This design was run with modified .lib files in place of the original ASAP7 PDK's. Gate delays, capacitances and power were changed (see the excerpt below), so these are not the results of the original ASAP7. The PDK's .lef, .gds and wire RC files are unchanged.

$ cat src/rtl/noc_pkg.sv
// Shared mesh-NoC definitions: port indices, XY route and round-robin pick helpers.
package noc_pkg;

   localparam int NUM_PORTS = 5;
   localparam int CRD_MAX_W = 16;

   typedef logic [2:0] port_idx_t;

   localparam port_idx_t PORT_E = 3'd0;
   localparam port_idx_t PORT_W = 3'd1;
   localparam port_idx_t PORT_N = 3'd2;
   localparam port_idx_t PORT_S = 3'd3;
   localparam port_idx_t PORT_L = 3'd4;

   // Dimension-ordered routing: resolve X first, then Y, then deliver locally.
   function automatic port_idx_t xy_route(
      input logic [CRD_MAX_W-1:0] dx,
      input logic [CRD_MAX_W-1:0] dy,
      input logic [CRD_MAX_W-1:0] xc,
      input logic [CRD_MAX_W-1:0] yc
   );
      port_idx_t res;
      if (dx > xc) begin
         res = PORT_E;
      end else if (dx < xc) begin
         res = PORT_W;
      end else if (dy > yc) begin
         res = PORT_N;
      end else if (dy < yc) begin
         res = PORT_S;
      end else begin
         res = PORT_L;
      end
      return res;
   endfunction

   // Returns {found, index} of the first requester at or after ptr, wrapping 4 -> 0.
   function automatic logic [3:0] rr_pick(
      input logic [NUM_PORTS-1:0] req,
      input port_idx_t            ptr
   );
      logic [3:0] res;
      int         idx;
      res = 4'd0;
      for (int k = 0; k < NUM_PORTS; k++) begin
         idx = int'(ptr) + k;
         if (idx >= NUM_PORTS) begin
            idx = idx - NUM_PORTS;
         end else begin
            idx = idx;
         end
         if (!res[3] && req[idx]) begin
            res = {1'b1, port_idx_t'(idx)};
         end else begin
            res = res;
         end
      end
      return res;
   endfunction

   function automatic port_idx_t rr_next(input port_idx_t w);
      return (w >= PORT_L) ? PORT_E : port_idx_t'(w + 3'd1);
   endfunction

endpackage

$ cat src/rtl/noc_fifo.sv
// Single-clock flit FIFO, power-of-two depth, head visible combinationally.
module noc_fifo #(
   parameter int FLIT_W     = 64,
   parameter int FIFO_DEPTH = 4
) (
   input  logic              clk,
   input  logic              reset,
   input  logic              i_push,
   input  logic [FLIT_W-1:0] i_data,
   input  logic              i_pop,
   output logic [FLIT_W-1:0] o_head,
   output logic              o_not_empty,
   output logic              o_not_full
);

   localparam int AW = (FIFO_DEPTH > 1) ? $clog2(FIFO_DEPTH) : 1;
   localparam logic [AW-1:0] PTR_ONE = AW'(1);
   localparam logic [AW:0]   CNT_ONE = (AW+1)'(1);
   localparam logic [AW:0]   CNT_MAX = (AW+1)'(FIFO_DEPTH);

   logic [FLIT_W-1:0] r_mem [FIFO_DEPTH];
   logic [AW-1:0]     r_wptr;
   logic [AW-1:0]     r_rptr;
   logic [AW:0]       r_count;

   // Pointer and occupancy tracking
   always_ff @(posedge clk) begin
      if (reset) begin
         r_wptr  <= '0;
         r_rptr  <= '0;
         r_count <= '0;
      end else begin
         if (i_push) r_wptr <= r_wptr + PTR_ONE;
         if (i_pop)  r_rptr <= r_rptr + PTR_ONE;
         case ({i_push, i_pop})
            2'b10:   r_count <= r_count + CNT_ONE;
            2'b01:   r_count <= r_count - CNT_ONE;
            default: r_count <= r_count;
         endcase
      end
   end

   // Payload storage needs no reset: occupancy gates every read
   always_ff @(posedge clk) begin
      if (i_push) r_mem[r_wptr] <= i_data;
   end

   assign o_head      = r_mem[r_rptr];
   assign o_not_empty = (r_count != '0);
   assign o_not_full  = (r_count < CNT_MAX);

endmodule

$ cat src/rtl/xy_mesh_router.sv
// 5-port XY mesh router: input FIFOs, per-output round-robin, registered outputs.
// Optional forwarded-flit counters on flit_cnt when ROUTER_STATS_EN is defined.
module xy_mesh_router
   import noc_pkg::*;
#(
   parameter int FLIT_W     = 64,
   parameter int FIFO_DEPTH = 4,
   parameter int COORD_W    = 3
) (
   input  logic                        clk,
   input  logic                        reset,
   input  logic [COORD_W-1:0]          x_cur,
   input  logic [COORD_W-1:0]          y_cur,
   input  logic [NUM_PORTS*FLIT_W-1:0] in_flit,
   input  logic [NUM_PORTS-1:0]        in_valid,
   output logic [NUM_PORTS-1:0]        in_ready,
   output logic [NUM_PORTS*FLIT_W-1:0] out_flit,
   output logic [NUM_PORTS-1:0]        out_valid,
   input  logic [NUM_PORTS-1:0]        out_ready
`ifdef ROUTER_STATS_EN
   ,
   output logic [NUM_PORTS*32-1:0]     flit_cnt
`endif
);

   logic [NUM_PORTS-1:0] w_push;
   logic [NUM_PORTS-1:0] w_pop;
   logic [NUM_PORTS-1:0] w_not_empty;
   logic [NUM_PORTS-1:0] w_not_full;
   logic [FLIT_W-1:0]    w_head [NUM_PORTS];
   port_idx_t            w_route [NUM_PORTS];
   logic [NUM_PORTS-1:0] w_req [NUM_PORTS];
   logic [3:0]           w_pick [NUM_PORTS];
   logic [NUM_PORTS-1:0] w_grant;
   port_idx_t            w_win [NUM_PORTS];
   logic [FLIT_W-1:0]    w_sel_flit [NUM_PORTS];

   logic [FLIT_W-1:0]    r_out_flit [NUM_PORTS];
   logic [NUM_PORTS-1:0] r_out_valid;
   port_idx_t            r_rr [NUM_PORTS];

   assign in_ready = {NUM_PORTS{~reset}} & w_not_full;
   assign w_push   = in_valid & in_ready;

   for (genvar p = 0; p < NUM_PORTS; p++) begin : g_port
      noc_fifo #(
         .FLIT_W     (FLIT_W),
         .FIFO_DEPTH (FIFO_DEPTH)
      ) u_fifo (
         .clk         (clk),
         .reset       (reset),
         .i_push      (w_push[p]),
         .i_data      (in_flit[p*FLIT_W +: FLIT_W]),
         .i_pop       (w_pop[p]),
         .o_head      (w_head[p]),
         .o_not_empty (w_not_empty[p]),
         .o_not_full  (w_not_full[p])
      );
      assign out_flit[p*FLIT_W +: FLIT_W] = r_out_flit[p];
   end

   assign out_valid = r_out_valid;

   // Route each FIFO head afresh every cycle, then arbitrate per output
   always_comb begin
      for (int p = 0; p < NUM_PORTS; p++) begin
         w_route[p] = xy_route(
            CRD_MAX_W'(w_head[p][FLIT_W-1 -: COORD_W]),
            CRD_MAX_W'(w_head[p][FLIT_W-1-COORD_W -: COORD_W]),
            CRD_MAX_W'(x_cur),
            CRD_MAX_W'(y_cur));
      end
      for (int o = 0; o < NUM_PORTS; o++) begin
         for (int i = 0; i < NUM_PORTS; i++) begin
            w_req[o][i] = w_not_empty[i] && (w_route[i] == port_idx_t'(o));
         end
         w_pick[o] = rr_pick(w_req[o], r_rr[o]);
         if (w_pick[o][3] && (!r_out_valid[o] || out_ready[o])) begin
            w_grant[o] = 1'b1;
            w_win[o]   = w_pick[o][2:0];
         end else begin
            w_grant[o] = 1'b0;
            w_win[o]   = PORT_E;
         end
         w_sel_flit[o] = w_head[w_win[o]];
      end
      // XY routing sends each head to exactly one output, so pops never collide
      for (int i = 0; i < NUM_PORTS; i++) begin
         w_pop[i] = 1'b0;
         for (int o = 0; o < NUM_PORTS; o++) begin
            w_pop[i] = w_pop[i] | (w_grant[o] && (w_win[o] == port_idx_t'(i)));
         end
      end
   end

   // Output registers and round-robin pointers
   always_ff @(posedge clk) begin
      if (reset) begin
         for (int o = 0; o < NUM_PORTS; o++) begin
            r_out_flit[o]  <= '0;
            r_out_valid[o] <= 1'b0;
            r_rr[o]        <= PORT_E;
         end
      end else begin
         for (int o = 0; o < NUM_PORTS; o++) begin
            if (w_grant[o]) begin
               r_out_flit[o]  <= w_sel_flit[o];
               r_out_valid[o] <= 1'b1;
               r_rr[o]        <= rr_next(w_win[o]);
            end else if (out_ready[o]) begin
               r_out_valid[o] <= 1'b0;
            end
         end
      end
   end

`ifdef ROUTER_STATS_EN
   logic [NUM_PORTS-1:0][31:0] r_cnt;

   // Count downstream handshakes; 32-bit wrap is intended
   always_ff @(posedge clk) begin
      if (reset) begin
         r_cnt <= '0;
      end else begin
         for (int o = 0; o < NUM_PORTS; o++) begin
            if (r_out_valid[o] && out_ready[o]) r_cnt[o] <= r_cnt[o] + 32'd1;
         end
      end
   end

   assign flit_cnt = r_cnt;
`endif

endmodule
$ cat config.mk
export PLATFORM = asap7
export DESIGN_NAME = xy_mesh_router
export DESIGN_NICKNAME = d
export VERILOG_FILES = /design/src/rtl/noc_pkg.sv /design/src/rtl/noc_fifo.sv /design/src/rtl/xy_mesh_router.sv
export SDC_FILE = /design/constraint.sdc
export NUM_CORES = 2
export LEC_CHECK = 0
export BUFFER_PORTS_ARGS = -buffer_cell BUFx4_ASAP7_75t_R
export CAP_MARGIN = 5
export CORE_UTILIZATION = 48
export CORNER = TC
export DETAILED_ROUTE_END_ITERATION = 8
export PLACE_DENSITY = 0.68
export SKIP_CTS_REPAIR_TIMING = 1
export SYNTH_ARGS = -nofsm -noshare
export SYNTH_HDL_FRONTEND = slang
export SYNTH_SLANG_ARGS = --single-unit
export TC_NLDM_LIB_FILES = /design/modified/asap7sc7p5t_AO_RVT_TT_nldm_211120.lib /design/modified/asap7sc7p5t_INVBUF_RVT_TT_nldm_220122.lib /design/modified/asap7sc7p5t_OA_RVT_TT_nldm_211120.lib /design/modified/asap7sc7p5t_SIMPLE_RVT_TT_nldm_211120.lib /design/modified/asap7sc7p5t_SEQ_RVT_TT_nldm_220123.lib
$ cat constraint.sdc
# times in ps, capacitances in fF
create_clock -name clk -period 1790 [get_ports clk]
set_input_delay 179 -clock clk [delete_from_list [all_inputs] [get_ports clk]]
set_output_delay 179 -clock clk [all_outputs]
set_load 1 [all_outputs]
$ cat asap7_excerpts/config.mk
# Some lines of asap7/config.mk
# A value set with ?= is a default, which the design's own settings replace.
export DONT_USE_CELLS          = *x1p*_ASAP7* *xp*_ASAP7*
export DONT_USE_CELLS          += SDF* ICG*
export PLACE_DENSITY ?= 0.60
export MIN_ROUTING_LAYER       ?= M2
export MIN_CLK_ROUTING_LAYER   ?= M4
export MAX_ROUTING_LAYER       ?= M7
$ cat asap7_excerpts/tech.lef
# Some lines of asap7/lef/asap7_tech_1x_201209.lef
LAYER M2
  TYPE ROUTING ;
  DIRECTION HORIZONTAL ;
  WIDTH 0.018 ;
  PITCH 0.045 0.036 ;
END M2
LAYER M3
  TYPE ROUTING ;
  DIRECTION VERTICAL ;
  PITCH 0.036 ;
  WIDTH 0.018 ;
END M3
LAYER M4
  TYPE ROUTING ;
  DIRECTION HORIZONTAL ;
  PITCH 0.048 ;
  WIDTH 0.024 ;
END M4
LAYER M5
  TYPE ROUTING ;
  DIRECTION VERTICAL ;
  PITCH 0.048 ;
  WIDTH 0.024 ;
END M5
LAYER M6
  TYPE ROUTING ;
  DIRECTION HORIZONTAL ;
  PITCH 0.064 ;
  WIDTH 0.032 ;
END M6
LAYER M7
  TYPE ROUTING ;
  DIRECTION VERTICAL ;
  PITCH 0.064 ;
  WIDTH 0.032 ;
  TYPE ROUTING ;
  DIRECTION VERTICAL ;
END M7
# Some lines of asap7/lef/asap7sc7p5t_28_R_1x_220121a.lef
SITE asap7sc7p5t
  CLASS CORE ;
  SIZE 0.054 BY 0.270 ;
END asap7sc7p5t
$ cat asap7_excerpts/setRC.tcl
# Some lines of asap7/setRC.tcl
# Resistance in kohm and capacitance in fF, per um of wire. Final timing uses extracted values instead.
set_layer_rc -layer M2 -resistance 4.62311E-02 -capacitance 1.84542E-01
set_layer_rc -layer M3 -resistance 3.63251E-02 -capacitance 1.53955E-01
set_layer_rc -layer M4 -resistance 2.03083E-02 -capacitance 1.89434E-01
set_layer_rc -layer M5 -resistance 1.93005E-02 -capacitance 1.71593E-01
set_layer_rc -layer M6 -resistance 1.18619E-02 -capacitance 1.76146E-01
set_layer_rc -layer M7 -resistance 1.25311E-02 -capacitance 1.47030E-01
set_wire_rc -signal -resistance 3.23151E-02 -capacitance 1.73323E-01
set_wire_rc -clock -resistance 5.13971E-02 -capacitance 1.44549E-01
$ cat asap7_excerpts/modified/cells.lib
/* Modified .lib (not the original ASAP7 values) */
/* An excerpt, not the whole library; the values are the modified ones that the flow read. Cells:
   for some kinds of gate, the type with the most instances after synthesis. It also covers part of
   the worst setup path after synthesis. Some of that path's arcs have their delay table, with only
   the index points near the path's slews and loads. Where several tables fit an arc's edges, the
   slowest sets its delay; tables that set no delay on this path are left out. The other tables are
   samples, cut to their first index points. Units and nominal conditions, the same in each file,
   are given once. Everything else is left out. */
/* /design/modified/asap7sc7p5t_AO_RVT_TT_nldm_211120.lib (modified) */
library (asap7sc7p5t_AO_RVT_TT_nldm_211120) {
  delay_model : table_lookup;
  capacitive_load_unit (1,ff);
  leakage_power_unit : "1pW";
  time_unit : "1ps";
  voltage_unit : "1V";
  nom_voltage : 0.7;
  lu_table_template (delay_template_7x7_x1) {
    variable_1 : input_net_transition;
    variable_2 : total_output_net_capacitance;
  }
  power_lut_template (power_template_7x7_x1) {
    variable_1 : input_transition_time;
    variable_2 : total_output_net_capacitance;
  }
  cell (AO21x1_ASAP7_75t_R) {
    area : 0.08748;
    leakage_power () {
      value : 219.613;
    }
    pin (Y) {
      direction : output;
      function : "(A1 * A2) + (B)";
      max_capacitance : 46.08;
      internal_power () {
        related_pin : "B";
        when : "(!A1 * !A2)";
        rise_power (power_template_7x7_x1) {
          index_1 ("5, 10");
          index_2 ("0.72, 1.44, 2.88");
          values ( \
            "0.133415, 0.138766, 0.143147", \
            "0.127924, 0.132973, 0.137515" \
          );
        }
      }
    }
    pin (A1) {
      direction : input;
      capacitance : 0.45038;
    }
    pin (A2) {
      direction : input;
      capacitance : 0.461716;
    }
    pin (B) {
      direction : input;
      capacitance : 0.462297;
    }
  }
  cell (AO221x1_ASAP7_75t_R) {
    area : 0.1458;
    pin (Y) {
      direction : output;
      function : "(A1 * A2) + (B1 * B2) + (C)";
      max_capacitance : 46.08;
      timing () {
        related_pin : "C";
        timing_sense : positive_unate;
        timing_type : combinational;
        when : "(A1 * !A2 * B1 * !B2)";
        cell_fall (delay_template_7x7_x1) {
          index_1 ("10, 20, 40");
          index_2 ("0.72, 1.44");
          values ( \
            "37.9123, 42.3748", \
            "40.9592, 45.4422", \
            "46.8358, 51.3143" \
          );
        }
      }
    }
    pin (A1) {
      direction : input;
      capacitance : 0.382247;
    }
    pin (A2) {
      direction : input;
      capacitance : 0.354461;
    }
    pin (B1) {
      direction : input;
      capacitance : 0.419447;
    }
    pin (B2) {
      direction : input;
      capacitance : 0.392813;
    }
    pin (C) {
      direction : input;
      capacitance : 0.390143;
    }
  }
}
/* /design/modified/asap7sc7p5t_INVBUF_RVT_TT_nldm_220122.lib (modified) */
library (asap7sc7p5t_INVBUF_RVT_TT_nldm_211120) {
  lu_table_template (delay_template_7x7_x1) {
    variable_1 : input_net_transition;
    variable_2 : total_output_net_capacitance;
  }
  cell (BUFx2_ASAP7_75t_R) {
    area : 0.0729;
    leakage_power () {
      value : 178.718;
    }
    pin (Y) {
      direction : output;
      function : "A";
      max_capacitance : 92.16;
      timing () {
        related_pin : "A";
        timing_sense : positive_unate;
        timing_type : combinational;
        cell_rise (delay_template_7x7_x1) {
          index_1 ("5, 10, 20");
          index_2 ("1.44, 2.88, 5.76, 11.52");
          values ( \
            "21.0811, 25.2085, 32.646, 46.885", \
            "23.294, 27.3347, 34.9085, 49.0627", \
            "27.3155, 31.3834, 38.7882, 52.9391" \
          );
        }
      }
    }
    pin (A) {
      direction : input;
      capacitance : 0.507565;
    }
  }
  cell (INVx1_ASAP7_75t_R) {
    area : 0.04374;
    leakage_power () {
      value : 51.6704;
    }
    pin (Y) {
      direction : output;
      function : "!A";
      max_capacitance : 46.08;
      timing () {
        related_pin : "A";
        timing_sense : negative_unate;
        timing_type : combinational;
        cell_fall (delay_template_7x7_x1) {
          index_1 ("10, 20, 40");
          index_2 ("5.76, 11.52");
          values ( \
            "31.6355, 56.0169", \
            "36.2831, 60.7827", \
            "45.9142, 70.288" \
          );
        }
      }
    }
    pin (A) {
      direction : input;
      capacitance : 0.502142;
    }
  }
}
/* /design/modified/asap7sc7p5t_OA_RVT_TT_nldm_211120.lib (modified) */
library (asap7sc7p5t_OA_RVT_TT_nldm_211120) {
  lu_table_template (delay_template_7x7_x1) {
    variable_1 : input_net_transition;
    variable_2 : total_output_net_capacitance;
  }
  cell (OA211x2_ASAP7_75t_R) {
    area : 0.11664;
    leakage_power () {
      value : 240.838;
    }
    pin (Y) {
      direction : output;
      function : "(A1 * B * C) + (A2 * B * C)";
      max_capacitance : 92.16;
      timing () {
        related_pin : "B";
        timing_sense : positive_unate;
        timing_type : combinational;
        when : "(A1 * A2 * C)";
        cell_fall (delay_template_7x7_x1) {
          index_1 ("10, 20, 40");
          index_2 ("1.44, 2.88, 5.76");
          values ( \
            "63.7252, 70.7191, 81.7742", \
            "69.4349, 76.3951, 87.525", \
            "82.5691, 89.4372, 100.655" \
          );
        }
      }
    }
    pin (A1) {
      direction : input;
      capacitance : 0.463687;
    }
    pin (A2) {
      direction : input;
      capacitance : 0.491063;
    }
    pin (B) {
      direction : input;
      capacitance : 0.374121;
    }
    pin (C) {
      direction : input;
      capacitance : 0.384231;
    }
  }
}
/* /design/modified/asap7sc7p5t_SIMPLE_RVT_TT_nldm_211120.lib (modified) */
library (asap7sc7p5t_SIMPLE_RVT_TT_nldm_211120) {
  lu_table_template (delay_template_7x7_x1) {
    variable_1 : input_net_transition;
    variable_2 : total_output_net_capacitance;
  }
  power_lut_template (power_template_7x7_x1) {
    variable_1 : input_transition_time;
    variable_2 : total_output_net_capacitance;
  }
  cell (AND2x2_ASAP7_75t_R) {
    area : 0.08748;
    leakage_power () {
      value : 161.769;
    }
    pin (Y) {
      direction : output;
      function : "(A * B)";
      max_capacitance : 92.16;
      timing () {
        related_pin : "A";
        timing_sense : positive_unate;
        timing_type : combinational;
        cell_fall (delay_template_7x7_x1) {
          index_1 ("10, 20, 40");
          index_2 ("1.44, 2.88");
          values ( \
            "39.7568, 45.6653", \
            "46.5179, 52.2126", \
            "58.6702, 64.5289" \
          );
        }
      }
    }
    pin (A) {
      direction : input;
      capacitance : 0.338328;
    }
    pin (B) {
      direction : input;
      capacitance : 0.368425;
    }
  }
  cell (MAJx2_ASAP7_75t_R) {
    area : 0.13122;
    leakage_power () {
      value : 361.819;
    }
    pin (Y) {
      direction : output;
      function : "(A * B) + (A * C) + (B * C)";
      max_capacitance : 92.16;
      timing () {
        related_pin : "A";
        timing_sense : positive_unate;
        timing_type : combinational;
        cell_rise (delay_template_7x7_x1) {
          index_1 ("5, 10");
          index_2 ("1.44, 2.88");
          values ( \
            "34.2362, 40.3113", \
            "36.5667, 42.6297" \
          );
        }
      }
    }
    pin (A) {
      direction : input;
      capacitance : 0.60957;
    }
    pin (B) {
      direction : input;
      capacitance : 1.15026;
    }
    pin (C) {
      direction : input;
      capacitance : 0.97819;
    }
  }
  cell (NAND2x1_ASAP7_75t_R) {
    area : 0.08748;
    leakage_power () {
      value : 182.471;
    }
    pin (Y) {
      direction : output;
      function : "(!A) + (!B)";
      max_capacitance : 46.08;
      timing () {
        related_pin : "A";
        timing_sense : negative_unate;
        timing_type : combinational;
        cell_rise (delay_template_7x7_x1) {
          index_1 ("5, 10");
          index_2 ("0.72, 1.44, 2.88");
          values ( \
            "16.6034, 21.3461, 30.5965", \
            "19.348, 24.2464, 33.4659" \
          );
        }
      }
    }
    pin (A) {
      direction : input;
      capacitance : 0.881263;
    }
    pin (B) {
      direction : input;
      capacitance : 0.881395;
    }
  }
  cell (NOR2x1_ASAP7_75t_R) {
    area : 0.08748;
    leakage_power () {
      value : 103.399;
    }
    pin (Y) {
      direction : output;
      function : "(!A * !B)";
      max_capacitance : 46.08;
      timing () {
        related_pin : "A";
        timing_sense : negative_unate;
        timing_type : combinational;
        cell_rise (delay_template_7x7_x1) {
          index_1 ("5, 10");
          index_2 ("0.72, 1.44");
          values ( \
            "16.808, 21.8891", \
            "19.5311, 24.6522" \
          );
        }
      }
      internal_power () {
        related_pin : "B";
        rise_power (power_template_7x7_x1) {
          index_1 ("5, 10, 20");
          index_2 ("0.72, 1.44");
          values ( \
            "0.321594, 0.327897", \
            "0.311398, 0.321096", \
            "0.304398, 0.309565" \
          );
        }
      }
    }
    pin (A) {
      direction : input;
      capacitance : 0.921251;
    }
    pin (B) {
      direction : input;
      capacitance : 0.935806;
    }
  }
  cell (OR2x2_ASAP7_75t_R) {
    area : 0.08748;
    leakage_power () {
      value : 153.19;
    }
    pin (Y) {
      direction : output;
      function : "(A) + (B)";
      max_capacitance : 92.16;
      timing () {
        related_pin : "B";
        timing_sense : positive_unate;
        timing_type : combinational;
        cell_fall (delay_template_7x7_x1) {
          index_1 ("20, 40");
          index_2 ("1.44, 2.88");
          values ( \
            "36.3379, 40.8923", \
            "44.2439, 48.8667" \
          );
        }
      }
    }
    pin (A) {
      direction : input;
      capacitance : 0.486448;
    }
    pin (B) {
      direction : input;
      capacitance : 0.499933;
    }
  }
  cell (OR5x1_ASAP7_75t_R) {
    area : 0.11664;
    pin (Y) {
      direction : output;
      function : "(A) + (B) + (C) + (D) + (E)";
      max_capacitance : 46.08;
      timing () {
        related_pin : "E";
        timing_sense : positive_unate;
        timing_type : combinational;
        cell_fall (delay_template_7x7_x1) {
          index_1 ("10, 20");
          index_2 ("0.72, 1.44, 2.88");
          values ( \
            "61.885, 67.8978, 77.5881", \
            "64.3917, 70.4114, 80.0937" \
          );
        }
      }
    }
    pin (A) {
      direction : input;
      capacitance : 0.495995;
    }
    pin (B) {
      direction : input;
      capacitance : 0.45088;
    }
    pin (C) {
      direction : input;
      capacitance : 0.449286;
    }
    pin (D) {
      direction : input;
      capacitance : 0.449891;
    }
    pin (E) {
      direction : input;
      capacitance : 0.485706;
    }
  }
  cell (XNOR2x2_ASAP7_75t_R) {
    area : 0.16038;
    leakage_power () {
      value : 449.42;
    }
    pin (Y) {
      direction : output;
      function : "(A * B) + (!A * !B)";
      max_capacitance : 92.16;
      timing () {
        related_pin : "A";
        timing_sense : positive_unate;
        timing_type : combinational;
        when : "B";
        cell_rise (delay_template_7x7_x1) {
          index_1 ("5, 10");
          index_2 ("1.44, 2.88");
          values ( \
            "35.3037, 41.2617", \
            "37.1651, 43.1223" \
          );
        }
      }
    }
    pin (A) {
      direction : input;
      capacitance : 0.894843;
    }
    pin (B) {
      direction : input;
      capacitance : 0.86512;
    }
  }
}
/* /design/modified/asap7sc7p5t_SEQ_RVT_TT_nldm_220123.lib (modified) */
library (asap7sc7p5t_SEQ_RVT_TT_nldm_220123) {
  lu_table_template (delay_template_7x7) {
    variable_1 : input_net_transition;
    variable_2 : total_output_net_capacitance;
  }
  power_lut_template (passive_power_template_7x1) {
    variable_1 : input_transition_time;
  }
  cell (DFFHQNx1_ASAP7_75t_R) {
    area : 0.2916;
    leakage_power () {
      value : 225.142;
    }
    pin (QN) {
      direction : output;
      function : "IQN";
      max_capacitance : 46.08;
      timing () {
        related_pin : "CLK";
        timing_sense : non_unate;
        timing_type : rising_edge;
        cell_rise (delay_template_7x7) {
          index_1 ("5, 10");
          index_2 ("0.72, 1.44, 2.88");
          values ( \
            "84.8629, 93.6829, 108.048", \
            "87.9865, 96.8164, 111.184" \
          );
        }
      }
    }
    pin (CLK) {
      direction : input;
      capacitance : 0.408273;
      internal_power () {
        when : "(!D * !QN)";
        fall_power (passive_power_template_7x1) {
          index_1 ("5, 10, 20");
          values ( \
            "0.59679, 0.593221, 0.587086" \
          );
        }
      }
    }
    pin (D) {
      direction : input;
      capacitance : 0.480587;
    }
    ff (IQN,IQNN) {
      clocked_on : "CLK";
      next_state : "!D";
    }
  }
}
(results with the modified .lib)
; Cells and area after synthesis, for the excerpt's cell types
[synth_cell_usage]
columns = cell_type, n, area_um2
row1 = AO21x1, 1990, 174.085
row2 = DFFHQNx1, 1665, 485.514
row3 = NOR2x1, 1384, 121.072
row4 = BUFx2, 1047, 76.326
row5 = INVx1, 752, 32.892
row6 = NAND2x1, 699, 61.149
row7 = OA211x2, 454, 52.955
row8 = AND2x2, 397, 34.730
row9 = OR2x2, 343, 30.006
row10 = AO221x1, 248, 36.158
row11 = XNOR2x2, 24, 3.849
row12 = MAJx2, 9, 1.181
row13 = OR5x1, 9, 1.050
row14 = types not in the excerpt (40), 1499, 185.764
row15 = all cells, 10520, 1296.731

; Worst setup path after synthesis, arc by arc
; No wires, ideal clock.
[synth_path_start]
path_type = input port to flip-flop
input_arrival_ps = 179.0
[synth_arcs]
columns = cell_type, pins, edges, in_slew_ps, fanout, load_fF, arc_delay_ps
row1 = BUFx2, A->Y, rise->rise, 0.0, 7, 5.54, 29.8
row2 = INVx1, A->Y, rise->fall, 34.4, 10, 5.78, 43.3
row3 = OA33x2, B3->Y, fall->fall, 57.3, 1, 0.37, 80.8
row4 = OA211x2, B->Y, fall->fall, 23.0, 2, 1.41, 71.2
row5 = OR4x2, A->Y, fall->fall, 26.8, 7, 3.60, 69.3
row6 = AND2x2, A->Y, fall->fall, 33.4, 2, 0.85, 52.3
row7 = AO221x1, C->Y, fall->fall, 17.1, 1, 0.56, 39.0
row8 = OA21x2, A2->Y, fall->fall, 14.0, 2, 0.87, 43.3
row9 = OR5x1, E->Y, fall->fall, 16.6, 2, 1.40, 69.2
row10 = OR2x2, B->Y, fall->fall, 28.5, 1, 0.37, 36.3
row11 = OA211x2, B->Y, fall->fall, 10.7, 2, 3.54, 73.6
row12 = BUFx6f, A->Y, fall->fall, 39.2, 10, 6.89, 37.1
row13 = AND2x4, A->Y, fall->fall, 16.6, 8, 3.67, 44.5
row14 = OR5x1, A->Y, fall->fall, 20.7, 1, 1.14, 56.5
row15 = BUFx6f, A->Y, fall->fall, 25.8, 8, 5.99, 31.2
row16 = AND3x1, B->Y, fall->fall, 14.7, 2, 1.44, 37.7
row17 = OR3x1, C->Y, fall->fall, 25.1, 1, 0.90, 43.9
row18 = AOI21x1, A1->Y, fall->rise, 19.7, 1, 0.48, 14.8
[synth_path_end]
arrival_time_ps = 1053.0
required_ps = 1753.7
slack_ps = 700.7

(results with the modified .lib)
==> results.md <==
* Number of warning messages in the yosys log at 1
* RSZ-0062 raised after global routing: no
* Die Area at 2913 sq um
* Worst path slowest cell: NOR2x1
* Synthesized area at 1297 sq um
* M4 usage in global routing at between 10% and 20%
* Number of I/O pins at 668
* Port Buf Inserts at 667
* Final Cycle Share at 87.51%
* Synth area leaders: DFFHQNx1 (37%), AO21x1 (13%), NOR2x1 (9.3%), BUFx2 (5.9%), NAND2x1 (4.7%)
* Setup Viol. Count Final at 0
* Count leader, synth: AO21x1
* Wire length on M2 at 13.34 mm
* Gpl congestion at 0.6788
* Status: completed
* H-Tree Level Count at 3
* Layer with the highest usage: M2
* CTS tree: built
* Fin cells at 11010
* DRT iter0 DRCs at 3039
* Average wire per standard cell at a little over 4 um
* Global-route wire length before repair at approximately 60 mm
* Nets at 10690
* Worst-Skew Late Latency at 139 ps
* Starting Density at 48.15%
* Multi-input logic area at 698.9 sq um
* Top cells by count, synth: AO21x1 (1990), DFFHQNx1 (1665), NOR2x1 (1384)
* Register area at roughly 490 sq um
* Vias in the first global route at 85680
* Yosys reg bits at 1665
* Critical path class: reg -> reg
* Switching Fraction at 37.44%
* Arr. time, crit path at 1686 ps
* Pre-antenna DRT Iters at 6
* Hold crit path type: in -> reg
* Clock skew at about 21 ps
* Dpl hpwl at 32.01 mm
* Worst EP required at about 1900 ps
* GRT Util Overall at between 10% and 20%
* Syn Nets at about 11000
* Syn-to-layout area delta at 5.675%
* Die height at 53.98 um
* Final Max Tran Viols at 0
* TNS Setup at 0 ps
* Top FF cell, synth: DFFHQNx1
* # rows at about 190
* # fillers at 13430
* Max VDD drop at 4163 uV
* Synth Instances at 10520
* CP cell instances: INVx2, BUFx3, AO211x2, AO21x1, AO22x1, OR3x1, OA22x2, AND4x1, AND3x2, AND4x1, OR2x2, NOR2x1, OA211x2, OR3x1, AO32x1
* M4 wire length at 9.691 mm
* Vias per Instance at 9.371
* Avg Cell Area, Syn at 0.1233 sq um
* Tmin final at about 1600 ps
* Slew margin rel. at 2.072%
* Psw at approximately 3200 uW
* GRT overflow at 0
* Synth async-reset ratio at 0%
* Drt total wl at 44.52 mm
* Share of power burned in registers at 26.5%
* Sequential share of the synthesized area at 37.44%
* Largest area contributor in the netlist: DFFHQNx1
* # clock sinks at 1665
* Largest net degree at the start of global routing at around 120
* Setup crit start kind: flop
* Antenna Cells at 0
* M3 Use GR at 29.60%
* DRC Markers at 0
* Leakage power at 1.576 uW
* CORE AREA at 2693 sq um
* Count of cell types in the netlist at 53
* Num CTS Buffers at just over 90
* Int Pwr at 5265 uW
* Comb pwr share at ~62%
* Crit-path max cell delay at roughly 220 ps
* CTS Root Buffer Type: BUFx16f
* F_max at 638.4 MHz
* Clock slew at reported path FFs at roughly 21 ps
* Worst Max-Slew Pin Slew at about 310 ps
* Crit Path Max Fanout at 38
* Final ANT Viol Nets at 0
* Crit. End Element: flop
* Max Buffers Root-to-Sink at 3
* M2 usage at 36.28%
* Final hold violations at 0
* Max-cap violation count at 0
* Post-Place Cells at around 11000
* Pwr dens at 6143 nW/um^2
* Die X at roughly 54 um
* Share of cells above drive strength 1 at 24.87%
* Via Count at 103200
* WL M3 at 17.79 mm
* Synth top area share at 37.44%
* Clock power frac at 11.4%
[power by group through the flow]
| stage | combinational [uW] | sequential, uW | clock [uW] |
|---|---|---|---|
| 6_report | 5230 | 2230 | 964 |
| 5_1_grt | 5270 | 2250 | 994 |
| 4_1_cts | 5050 | 2230 | 961 |
| 3_5_place_dp | 5040 | 2270 | 0 |
| 3_3_place_gp | 5000 | 2270 | 0 |
| 2_1_floorplan | 4210 | 2230 | 0 |
[cells in the final DEF, fill, tap and decap left out, types with 14 or more instances in the layout]
master,Yosys,routed
INVx1,752,763
AOI211x1,25,25
XNOR2x2,24,24
NOR2x1,1384,1384
AO22x1,72,72
OA22x2,25,25
BUFx3,16,107
AND4x1,21,21
NAND3x1,19,19
AO221x1,248,247
AO32x1,274,274
NAND2x1,699,699
AOI21x1,55,55
AOI221x1,14,14
AO222x2,124,124
OA21x2,146,146
AO211x2,32,32
AND3x1,113,113
BUFx24,0,85
OAI22x1,48,48
OR3x1,154,154
OAI21x1,229,229
AO21x1,1990,1989
OR2x2,343,343
NOR3x1,25,25
OA211x2,454,454
BUFx4,0,667
OR4x1,20,20
BUFx6f,8,38
AND2x2,397,397
AOI22x1,14,14
DFFHQNx1,1665,1655
[final timing paths]
path                                         to  depth (start not counted)               start  slack (ps)
hold / removal    g_port[2].u_fifo.r_mem[3][16]                          2        in_flit[144]          68
setup reg to reg             r_out_flit[0][253]                         15                flop         224
hold reg to reg              r_out_flit[0][309]                          1  r_out_flit[0][309]          99
setup / recovery             r_out_flit[0][253]                         15                flop         224
[cells by family after synthesis]
group / Yosys count / synth area share, %
AOI/OAI and AO/OA: 3771 / 31.30
xor gates and xnor gates: 30 / 0.3733
adders and majority gates: 9 / 0.09107
DFF: 1665 / 37.44
and+or+nand+nor: 3215 / 22.13
buffers and inverters: 1830 / 8.667
[critical path, delay by kind of cell (launching register included)]
family	cells	cell delay (ps)
DFF	1	187
and+or+nand+nor	7	660
buffers and inverters	2	221
AOI/OAI and AO/OA	6	431
[metrics by stage]
| step | power [uW] | worst slack (ps) | util (%) | area [sq um] | hold WS [ps] |
|---|---|---|---|---|---|
| after floorplan | 6438 | 700.7 | - | 1297 | 93.51 |
| after global placement | 7266 | 326.4 | 48.94 | 1318 | 97.89 |
| after detailed placement | 7310 | 317.1 | 48.94 | 1318 | 98.50 |
| after CTS | 8238 | 296.1 | 50.88 | 1370 | 47.87 |
| after global routing | 8514 | 246.3 | 50.88 | 1370 | 55.31 |
| final | 8418 | 223.5 | 50.88 | 1370 | 68.04 |
[area by class of cell]
type | instances | share of cell area [%]
clock inverter | 55 | 0.5905
inverter | 756 | 2.434
multi-input combinational | 7025 | 51.00
timing repair buffer | 812 | 6.055
clock buffer | 117 | 3.239
tap | 578 | 1.230
sequential | 1665 | 35.45
[registers in the layout (all words and copies together), names as in the netlist, named ones only]
register,cells
out_valid,5
g_port.u_fifo.r_mem,1280
g_port.u_fifo.r_wptr,10
r_rr,15
g_port.u_fifo.r_rptr,10
g_port.u_fifo.r_count,15
r_out_flit,320
[per-layer routing]
metal	up-vias	part of all wire, %
M1	35850	-
M3	10700	40
M5	136	7.6
M2	54760	30
M6	15	0.47
M4	1702	22
M7	-	0.18
No activity file was read; power rests on OpenSTA's default activity.
